### config.mk
export PLATFORM = ihp-sg13g2
export DESIGN_NAME = tis_node_core
export DESIGN_NICKNAME = d
export VERILOG_FILES = /design/src/rtl/tis_pkg.sv /design/src/rtl/tis_alu_sat.sv /design/src/rtl/tis_node_core.sv
export SDC_FILE = /design/constraint.sdc
export NUM_CORES = 1
export LEC_CHECK = 0
export BUFFER_PORTS_ARGS = -buffer_cell sg13g2_buf_2
export CAP_MARGIN = 30
export CORE_UTILIZATION = 35
export CTS_CLUSTER_SIZE = 7
export DETAILED_ROUTE_END_ITERATION = 6
export PLACE_DENSITY_LB_ADDON = 0.12
export SYNTH_ARGS = -nofsm -noshare
export SYNTH_HDL_FRONTEND = slang
export SYNTH_HIERARCHICAL = 1
export SYNTH_SLANG_ARGS = --single-unit
### constraint.sdc
create_clock -name clk -period 6.6 [get_ports clk]
set_input_delay 0.33 -clock clk [delete_from_list [all_inputs] [get_ports clk]]
set_output_delay 0.33 -clock clk [all_outputs]
set_load 0.005 [all_outputs]
### src/rtl/tis_pkg.sv
// TIS-100 style node: shared opcodes, selects and state types.
// Field offsets are expressed as functions of the data width.
package tis_pkg;

  localparam logic [3:0] OP_NOP = 4'd0;
  localparam logic [3:0] OP_MOV = 4'd1;
  localparam logic [3:0] OP_SWP = 4'd2;
  localparam logic [3:0] OP_SAV = 4'd3;
  localparam logic [3:0] OP_ADD = 4'd4;
  localparam logic [3:0] OP_SUB = 4'd5;
  localparam logic [3:0] OP_NEG = 4'd6;
  localparam logic [3:0] OP_JMP = 4'd7;
  localparam logic [3:0] OP_JEZ = 4'd8;
  localparam logic [3:0] OP_JNZ = 4'd9;
  localparam logic [3:0] OP_JGZ = 4'd10;
  localparam logic [3:0] OP_JLZ = 4'd11;
  localparam logic [3:0] OP_JRO = 4'd12;
  localparam logic [3:0] OP_HLT = 4'd13;

  localparam logic [3:0] SEL_ACC = 4'd0;
  localparam logic [3:0] SEL_NIL = 4'd1;
  localparam logic [3:0] SEL_IMM = 4'd2;

  typedef enum logic [1:0] {
    ST_EXEC,
    ST_RD_WAIT,
    ST_WR_WAIT,
    ST_HALT
  } state_t;

  typedef enum logic [1:0] {
    ALU_ADD,
    ALU_SUB,
    ALU_NEG
  } alu_op_t;

  function automatic int op_lsb(int dw);
    return dw + 8;
  endfunction

  function automatic int src_lsb(int dw);
    return dw + 4;
  endfunction

  function automatic int dst_lsb(int dw);
    return dw;
  endfunction

endpackage

### src/rtl/tis_alu_sat.sv
// Saturating ADD/SUB/NEG on signed DW-bit words.
// Flags describe the A operand (the accumulator).
module tis_alu_sat
  import tis_pkg::*;
#(
  parameter int DW = 8
) (
  input  logic [DW-1:0] a,
  input  logic [DW-1:0] b,
  input  alu_op_t       mode,
  output logic [DW-1:0] y,
  output logic          zero,
  output logic          pos,
  output logic          neg
);

  logic signed [DW:0] ax;
  logic signed [DW:0] bx;
  logic signed [DW:0] r;

  assign ax = {a[DW-1], a};
  assign bx = {b[DW-1], b};

  // one guard bit; overflow when it disagrees with the sign bit
  always_comb begin
    r = ax + bx;
    case (mode)
      ALU_SUB: r = ax - bx;
      ALU_NEG: r = -ax;
      default: r = ax + bx;
    endcase
    y = r[DW-1:0];
    if (r[DW] != r[DW-1])
      y = r[DW] ? {1'b1, {(DW-1){1'b0}}}
                : {1'b0, {(DW-1){1'b1}}};
  end

  assign zero = (a == '0);
  assign neg  = a[DW-1];
  assign pos  = !zero && !neg;

endmodule

### src/rtl/tis_node_core.sv
// Single compute node: ACC/BAK, saturating ALU, jumps and
// blocking neighbour channels over valid/response handshakes.
module tis_node_core
  import tis_pkg::*;
#(
  parameter int DW    = 8,
  parameter int NPORT = 4,
  parameter int AW    = 8,
  parameter int PLEN  = 16
) (
  input  logic                clk,
  input  logic                rst,
  input  logic [11+DW:0]      instr,
  output logic [AW-1:0]       iaddr,
  input  logic [NPORT*DW-1:0] in_data,
  input  logic [NPORT-1:0]    rrdy,
  output logic [NPORT-1:0]    rresp,
  output logic [NPORT*DW-1:0] out_data,
  output logic [NPORT-1:0]    val,
  input  logic [NPORT-1:0]    wresp,
  output logic [DW-1:0]       acc,
  output logic                stall,
  output logic                halted
);

  localparam int XW = AW + DW + 2;
  localparam logic [AW-1:0] PC_LAST = AW'(PLEN - 1);

  state_t state, state_n;

  logic [AW-1:0] pc, pc_inc, pc_jmp, pc_jro, pc_next, jt;
  logic [DW-1:0] bak, imm, src_val, rd_word, alu_y;
  logic [3:0]    op, src, dst;
  logic [2:0]    rk, wk;
  logic          src_port, dst_port, reads_src;
  logic          rd_req, wr_req, rd_rdy, wr_ack;
  logic          in_rd, go, retire_op, wr_done;
  logic          zero, pos, neg;
  alu_op_t       alu_mode;
  logic signed [XW-1:0] jsum;

  assign op  = instr[op_lsb(DW) +: 4];
  assign src = instr[src_lsb(DW) +: 4];
  assign dst = instr[dst_lsb(DW) +: 4];
  assign imm = instr[DW-1:0];
  assign rk  = src[2:0];
  assign wk  = dst[2:0];

  assign src_port = src[3] && (32'(rk) < NPORT);
  assign dst_port = dst[3] && (32'(wk) < NPORT);
  assign reads_src = (op == OP_MOV) || (op == OP_ADD)
                  || (op == OP_SUB) || (op == OP_JRO);
  assign rd_req = reads_src && src_port;
  assign wr_req = (op == OP_MOV) && dst_port;

  // per-port read/accept muxes
  always_comb begin
    rd_rdy  = 1'b0;
    rd_word = '0;
    wr_ack  = 1'b0;
    for (int i = 0; i < NPORT; i++) begin
      if (rk == 3'(i)) begin
        rd_rdy  = rrdy[i];
        rd_word = in_data[i*DW +: DW];
      end
      if (wk == 3'(i))
        wr_ack = wresp[i];
    end
  end

  // source operand select
  always_comb begin
    src_val = '0;
    unique case (1'b1)
      src_port:          src_val = rd_word;
      (src == SEL_ACC):  src_val = acc;
      (src == SEL_IMM):  src_val = imm;
      default:           src_val = '0;
    endcase
  end

  assign in_rd = ((state == ST_EXEC) || (state == ST_RD_WAIT)) && rd_req;
  assign go = ((state == ST_EXEC) && (!rd_req || rd_rdy))
           || ((state == ST_RD_WAIT) && rd_rdy);
  assign retire_op = go && !wr_req && (op != OP_HLT);
  assign wr_done = (state == ST_WR_WAIT) && wr_ack;

  assign alu_mode = (op == OP_SUB) ? ALU_SUB
                  : (op == OP_NEG) ? ALU_NEG : ALU_ADD;

  tis_alu_sat #(.DW(DW)) u_alu (
    .a    (acc),
    .b    (src_val),
    .mode (alu_mode),
    .y    (alu_y),
    .zero (zero),
    .pos  (pos),
    .neg  (neg)
  );

  assign pc_inc = (pc == PC_LAST) ? '0 : pc + AW'(1);
  assign jt     = AW'(imm);
  assign pc_jmp = (32'(jt) >= PLEN) ? '0 : jt;
  assign jsum   = XW'($signed({1'b0, pc})) + XW'($signed(src_val));
  assign pc_jro = (jsum < 0) ? '0
                : (jsum > XW'(PLEN - 1)) ? PC_LAST
                : jsum[AW-1:0];

  // branch resolution on the current ACC flags
  always_comb begin
    pc_next = pc_inc;
    case (op)
      OP_JMP: pc_next = pc_jmp;
      OP_JEZ: pc_next = zero ? pc_jmp : pc_inc;
      OP_JNZ: pc_next = !zero ? pc_jmp : pc_inc;
      OP_JGZ: pc_next = pos ? pc_jmp : pc_inc;
      OP_JLZ: pc_next = neg ? pc_jmp : pc_inc;
      OP_JRO: pc_next = pc_jro;
      default: pc_next = pc_inc;
    endcase
  end

  // FSM state register
  always_ff @(posedge clk) begin
    if (rst) state <= ST_EXEC;
    else     state <= state_n;
  end

  // FSM next state
  always_comb begin
    state_n = state;
    case (state)
      ST_EXEC: begin
        if (rd_req && !rd_rdy)  state_n = ST_RD_WAIT;
        else if (wr_req)        state_n = ST_WR_WAIT;
        else if (op == OP_HLT)  state_n = ST_HALT;
      end
      ST_RD_WAIT:
        if (rd_rdy) state_n = wr_req ? ST_WR_WAIT : ST_EXEC;
      ST_WR_WAIT:
        if (wr_ack) state_n = ST_EXEC;
      default: state_n = ST_HALT;
    endcase
  end

  // FSM outputs; no consume pulse while reset is asserted
  always_comb begin
    rresp = '0;
    for (int i = 0; i < NPORT; i++)
      if (in_rd && !rst && (rk == 3'(i)))
        rresp[i] = rrdy[i];
    stall  = (state == ST_RD_WAIT) || (state == ST_WR_WAIT);
    halted = (state == ST_HALT);
  end

  // PC, ACC/BAK and write-channel registers
  always_ff @(posedge clk) begin
    if (rst) begin
      pc       <= '0;
      acc      <= '0;
      bak      <= '0;
      val      <= '0;
      out_data <= '0;
    end else begin
      if (retire_op) begin
        pc <= pc_next;
        case (op)
          OP_MOV: if (dst == SEL_ACC) acc <= src_val;
          OP_SWP: begin
            acc <= bak;
            bak <= acc;
          end
          OP_SAV: bak <= acc;
          OP_ADD, OP_SUB, OP_NEG: acc <= alu_y;
          default: ;
        endcase
      end
      if (go && wr_req)
        for (int i = 0; i < NPORT; i++)
          if (wk == 3'(i)) begin
            out_data[i*DW +: DW] <= src_val;
            val[i]               <= 1'b1;
          end
      if (wr_done) begin
        val <= '0;
        pc  <= pc_inc;
      end
    end
  end

  assign iaddr = pc;

endmodule

==> summary.md, run 1 <==
| Metric | Value |
|---|---|
| Status | finished, violations left |
| Violated checks | max-fanout violations |
| Average size of a mapped cell | around 13 um^2 |
| Top cells by area, synth | dfrbpq_1, nor2_1, a21oi_1, mux2_1, nand2_1 |
| Sequential cell area | between 3000 and 4000 um^2 |
| Drt pass-1 iters | 5 |
| Min-delay worst type | reg -> reg |
| # Post-CTS Setup Buffers | 0 |
| Startpoint types | input pin |
| Register area share after synthesis | between 30% and 40% |
| Layout cell share with drive strength beyond 1 | 15.57% |
| Total number of vias | slightly below 6000 |
| Slowest stage cell, crit path | nand3_1 |
| DRT Wirelength | 27700 um |
| Maxcap violations | 0 |
| PD cells | between 100 and 150 nW/um^2 |
| Max clock buf depth | 2 |
| RSZ-0062 raised after global routing | false |
| Fin Setup TNS | 0 ps |
| Ordered list of cells on the worst path | buf_2 > buf_1 > mux2_1 > nand2_1 > nand3_1 > buf_1 > buf_1 > nor2_1 > nand4_1 > a21o_1 > and4_1 > a221oi_1 > mux2_1 > xnor2_1 > or2_1 > a21oi_1 > a22oi_1 > o21ai_1 > nand2_1 > a21oi_1 |
| Cells on worst reg2reg path | 18 |
| Final worst path period need | 3241 ps |
| Netlist cell types | 39 |
| Leak Pwr | between 1000 and 1500 nW |
| Vias per std cell | approximately 6.1 |
| Detail Route Antenna Nets | 0 |
| Syn-to-layout area delta | 19.89% |
| Main flop type after synthesis | dfrbpq_1 |
| GR Util All Layers | 8.822% |
| Tcrit/Tclk final | about half |
| Root Buffer | buf_8 |
| # DRC | 0 |
| TritonCTS clock tree | done |
| Die ar. | 42000 um^2 |
| Placed insts | approximately 950 |
| Critical path's largest stage delay | 280 ps |
| Clock-pin slew on the worst setup and hold paths | 30 ps |
| Post-cts sizing count | 0 |
| Post-Syn Area | between 10000 and 15000 um^2 |
| Insertion delay to the later sink of the worst-skew pair | ~300 ps |
| # Taps | 0 |
| Cts hold-fix bufs | 0 |
| Placer Congestion | approximately 0.48 |
| Reg2Reg Setup Slack | roughly 3500 ps |
| Antenna cells | 0 |
| Starting Density | 35.87% |
| Ys Warns | 4 |
| Crit path kind | in -> reg |
| CP Data Required Time | approximately 6800 ps |
| Multi-input logic area | approximately 6200 um^2 |
| Vias in the first global route | approximately 6000 |
| Crit Path Max Fanout | 8 |
| # clock sinks | 62 |
| Final #Nets | around 1000 |
| # fillers | 1844 |
| Initial antenna violation count | 0 |
| H-tree levels | 4 |
| Worst hold stages | 2 |
| Worst slew pin tran | 402.9 ps |
| Synth Register Bits | 62 |
| Reg-to-Reg Start | acc[2] |
| Worst VDD drop | between 3000 and 4000 uV |
| Total grt overflow | 0 |
| Final hold violations | 0 |
| FP Rows | between 40 and 50 |
| Final setup viols | 0 |
| Routed wire length per instance | approximately 29 um |
| Hold wc startpoint | val[2] |
| Final instance area | between 10000 and 15000 um^2 |
| Die height | 204.9 um |
| Post-layout util | between 40% and 50% |
| Post-synth top cells | nor2_1, nand2_1, a21oi_1 |
| Kind of cell adding the most delay to the critical path | simple AND/OR/NAND/NOR gates |
| Most common cell in the netlist | nor2_1 |
| WP buf/inv | 4 |
| Largest net degree at the start of global routing | 17 |
| Hold Path End | val[2] |
| Peak Freq | ~310 MHz |
| I/O Buffers | between 100 and 150 |
| Rel. slew slack | 83.93% |
| CP endpoint kind | register |
| # IOs | 120 |
| Initial drt markers | about 380 |
| Die width | approximately 200 um |
| Post-synth top area share | 30.05% |
| DP Area | approximately 11000 um^2 |
| Max-fanout violation count | 1 |
| WHS | 288.5 ps |
| First-pass GRT wire length | roughly 42000 um |
| Clock skew | approximately 5.2 ps |
| Max-slew violation count | 0 |
| Crit path DAT | around 3400 ps |
| CP most frequent cell | buf_1 |
| Core ar. | 28180 um^2 |
| Detailed Place HPWL | around 23000 um |
| Fin cells | 970 |
| Post-Synthesis Cells | 770 |
| CTS Buf Count | 17 |
| Synth area leader | dfrbpq_1 |
| R2R Path End | acc[0] |
flip-flops by register name, summed over array words and instances (netlist names):
signal and cells:
bak 8, val 4, state 2, iaddr 8
acc 8, out_data 32
worst max-delay path by stage:
stage	startpoint	to	slack (ps)	cells after the start
2_1_floorplan	instr[17]	acc[4]	3920	19
3_3_place_gp	instr[13]	acc[3]	3200	19
3_5_place_dp	instr[13]	acc[0]	3120	20
4_1_cts	instr[13]	acc[4]	3410	20
5_1_grt	instr[13]	acc[6]	3110	20
6_report	instr[13]	acc[0]	3360	20
through the flow:
step | power (W) | setup WS, ps
global route | 0.001344 | 3113
detailed placement | 0.0007842 | 3116
CTS | 0.001297 | 3414
floorplan | 0.0007221 | 3916
finish | 0.001289 | 3359
global placement | 0.0007852 | 3195
kinds of logic after synthesis:
| family | count (synthesis) | synth area share [%] |
|---|---|---|
| AOI/OAI and AO/OA | 156 | 15.63 |
| xor gates and xnor gates | 30 | 4.308 |
| buffers and inverters | 96 | 9.030 |
| DFF | 62 | 30.05 |
| muxes | 32 | 6.337 |
| other | 1 | 0.07181 |
| and+or+nand+nor | 393 | 34.57 |
worst min-delay path, delay by kind of cell (launching register included):
family | cells | cell delay, ps
buffers and inverters | 1 | 30
AO/OA/AOI/OAI | 1 | 50
flip-flops | 1 | 170
cell usage in the layout (no fill, tap or decap), types with 30 or more instances in the layout:
master,instances
nor3_1,43
buf_1,62
tiehi,62
nor2_1,109
nand2_1,68
nand3_1,41
buf_2,119
nand2b_1,30
a21oi_1,63
inv_1,37
dfrbpq_1,62
o21ai_1,45
power breakdown:
group | total, W | internal (W) | switching (W)
clock | 0.000507 | 0.000363 | 0.000142
combinational | 0.000252 | 0.000104 | 0.000148
sequential | 0.000530 | 0.000520 | 0.0000102
total | 0.00129 | 0.000987 | 0.000301
per-layer routing:
metal | wire (um) | track usage [%] | vias up
Metal2 | 13590 | 20.30 | 2711
Metal4 | 602 | 0.1590 | 4
Metal3 | 13460 | 15.30 | 106
Metal5 | 48 | 0 | -
Metal1 | - | - | 3058
area by class of cell:
type | count | share of cell area [%]
Multi-Input combinational cell | 611 | 50.76
Sequential cell | 62 | 25.06
Timing Repair Buffer | 181 | 12.62
Clock buffer | 17 | 6.184
Tie cell | 62 | 3.713
Inverter | 35 | 1.572
Clock inverter | 2 | 0.08983
Power figures use the tool's default switching activity.
==> inputs of run 2 (changes only) <==
- ABC_AREA: not set -> 1
- clock period: 6.6 -> 2.9 ns (I/O delays scaled with it)
==> summary.md, run 2 <==
| Metric | Value |
|---|---|
| H-tree levels | 4 |
| Post-synth top area share | 36.45% |
| Top Metal Used | Metal5 |
| First-pass GRT wire length | 32970 um |
| Worst slew pin tran | approximately 550 ps |
| Hold Path End | bak[5] |
| Synth area leader | dfrbpq_1 |
| # IOs | 120 |
| Vias per std cell | between 5 and 6 |
| Post-Synthesis Cells | 670 |
| Combinational power share | 25.4% |
| Rel. slew slack | between 70 and 80% |
| Synth Register Bits | 62 |
| Maxcap violations | 0 |
| Violated checks | max-fanout violations |
| Max-fanout violation count | 1 |
| Hold wc startpoint | instr[19] |
| Syn-to-layout area delta | 27.39% |
| Starting Density | a little over a third |
| Crit Path Max Fanout | 6 |
| Root Buffer | buf_8 |
| RSZ-0062 raised after global routing | false |
| Die ar. | about 36000 um^2 |
| Post-Syn Area | 8334 um^2 |
| DRT Metal2 WL | about 12000 um |
| CP Data Required Time | slightly above 3000 ps |
| Multi-input logic area | ~4500 um^2 |
| Cells on worst reg2reg path | 27 |
| Total number of vias | 4862 |
| Max clock buf depth | 2 |
| Routed wire length per instance | ~25 um |
| Worst slack at placement | -103.7 ps |
| Crit path DAT | ~2800 ps |
| Peak Freq | 379.6 MHz |
| # fillers | roughly 1500 |
| Critical path's largest stage delay | between 200 and 250 ps |
| Most common cell in the netlist | inv_1 |
| Final #Nets | 940 |
| Initial antenna violation count | 0 |
| # clock sinks | 62 |
| Status | finished, violations left |
| Tcrit/Tclk final | approximately 91% |
| Ys Warns | 4 |
| Fin cells | between 800 and 900 |
| Netlist cell types | 32 |
| Final worst path period need | ~2600 ps |
| Largest net degree at the start of global routing | 17 |
| Metal3 wire len | a little over 9000 um |
| Die width | 189.3 um |
| Leak Pwr | approximately 830 nW |
| Layout cell share with drive strength beyond 1 | a little over a fifth |
| Clock skew | approximately 7.3 ps |
| Net Sw Frac | between 20% and 30% |
| Top reg by flops | out_data |
| Initial drt markers | between 200 and 250 |
| WHS | between 150 and 200 ps |
| Clock share of power | about a third |
| Overall Power | 0.003262 W |
| Most frequent cells in the layout | buf_2, inv_1, nand2_1 |
| Slowest stage cell, crit path | nand2_1 |
| Net Sw Power | just under 0.0009 W |
| Vias in the first global route | slightly below 5000 |
| Detail Route Antenna Nets | 0 |
| CP endpoint kind | register |
| P_int | roughly 0.0024 W |
| Crit path kind | in -> reg |
| Max FFs per register | 32 |
| Insertion delay to the later sink of the worst-skew pair | roughly 290 ps |
| Reg-to-Reg Start | acc[2] |
| Worst VDD drop | 4320 uV |
| Max-slew violation count | 0 |
| FP Rows | 40 |
| Final hold violations | 0 |
| # Taps | 0 |
| Final instance area | about 11000 um^2 |
| Detailed Place HPWL | approximately 18000 um |
| CTS Buf Count | 17 |
| Antenna cells | 0 |
| Most common cell after layout, fill and taps aside | buf_2 |
| Min-delay worst type | in -> reg |
| # DRC | 0 |
| Main flop type after synthesis | dfrbpq_1 |
| Post-synth top cells | inv_1, nand2_1, a21oi_1 |
| Placed insts | 856 |
| R2R Path End | acc[5] |
| Total grt overflow | 0 |
| DRT Wirelength | between 20000 and 25000 um |
| Average size of a mapped cell | roughly 12 um^2 |
| Placer Congestion | ~0.5 |
| Final setup viols | 0 |
| Post-cts sizing count | 0 |
| Sequential cell area | around 3000 um^2 |
| Drt pass-1 iters | 4 |
| DP Area | 9818 um^2 |
| PD cells | just over 300 nW/um^2 |
| Clock-pin slew on the worst setup and hold paths | 30 ps |
| Top cells by area, synth | dfrbpq_1, a21oi_1, nand2_1, o21ai_1, inv_1 |
| I/O Buffers | roughly 120 |
| TritonCTS clock tree | done |
| Die height | 189.3 um |
| Register area share after synthesis | a little over a third |
| Final worst setup slack | about 270 ps |
| Startpoint types | input pin |
| Core ar. | 23220 um^2 |
| Reg2Reg Setup Slack | 390 ps |
| GR Util All Layers | 8.164% |
| Seq pwr share | roughly two fifths |
| Worst hold stages | 4 |
| Metal4 WL post-DR | between 500 and 600 um |
==> run 2: changes by cell type in the layout (fill, tap and decap cells not counted), moves of 11 or more <==
cell      change
a21oi_1      +16
and2_1       -16
buf_1        -34
inv_1        +66
mux2_1       -29
nand2_1      +30
nand2_2      +30
nand2b_1     -26
nand3_1      -18
nand4_1      -11
nor2_1       -50
nor3_1       -30
nor4_1       -11
o21ai_1      +23
==> run 2: critical path: cells and delay by family <==
| kind | cells | cell delay (ps) |
|---|---|---|
| xor+xnor | 2 | 330 |
| compound gates | 4 | 330 |
| simple gates | 23 | 1620 |
| buf+inv | 4 | 360 |
==> run 2: metal layers <==
metal | track usage, % | up-vias
Metal1 | - | 2599
Metal2 | 20.77 | 2157
Metal3 | 12.76 | 102
Metal4 | 0 | 4
Metal5 | 0 | -
==> run 2: worst max-delay path by stage <==
stage | from | end | slack [ps] | cells after the start
floorplan | instr[12] | acc[5] | 490 | 30
global placement | instr[14] | acc[5] | 30 | 29
detailed placement | instr[14] | acc[5] | -100 | 30
CTS | instr[14] | acc[5] | 210 | 30
global route | instr[14] | acc[5] | 20 | 33
finish | instr[14] | acc[5] | 270 | 33
==> run 2: layout make-up <==
cell class / instances / area share (%)
Timing Repair Buffer: 149 / 12.37
Multi-Input combinational cell: 479 / 41.99
Clock inverter: 2 / 0.1025
Inverter: 107 / 5.623
Sequential cell: 62 / 28.61
Clock buffer: 17 / 7.059
Tie cell: 62 / 4.239
==> run 2: cells by family after synthesis <==
| logic type | count (synthesis) | share of synthesized area, % |
|---|---|---|
| xor gates and xnor gates | 26 | 4.529 |
| AOI/OAI and AO/OA | 195 | 22.98 |
| and+or+nand+nor | 258 | 25.98 |
| buffers and inverters | 128 | 9.973 |
| DFF | 62 | 36.45 |
| other | 1 | 0.08710 |
==> run 2: power by group through the flow <==
stage / sequential [W] / clock, W / combinational (W)
5_1_grt: 0.00131 / 0.00119 / 0.000924
2_1_floorplan: 0.00130 / 0 / 0.000580
3_5_place_dp: 0.00131 / 0 / 0.000805
3_3_place_gp: 0.00131 / 0 / 0.000793
6_report: 0.00130 / 0.00113 / 0.000828
4_1_cts: 0.00130 / 0.00115 / 0.000810
==> run 2: what timing repair did <==
action | in CTS | in global routing
setup buffers | 0 | 2
hold buffers | 1 | 0
setup endpoints to repair | 0 | 4
endpoints found under the hold margin | 1 | 0
==> run 2: through the flow <==
step                      TNS (ps)  util [%]
after detailed placement    -169.0     42.27
final                            0     45.71
after global placement           0     42.27
after floorplan                  0         -
after global routing             0     45.71
after CTS                        0     45.62
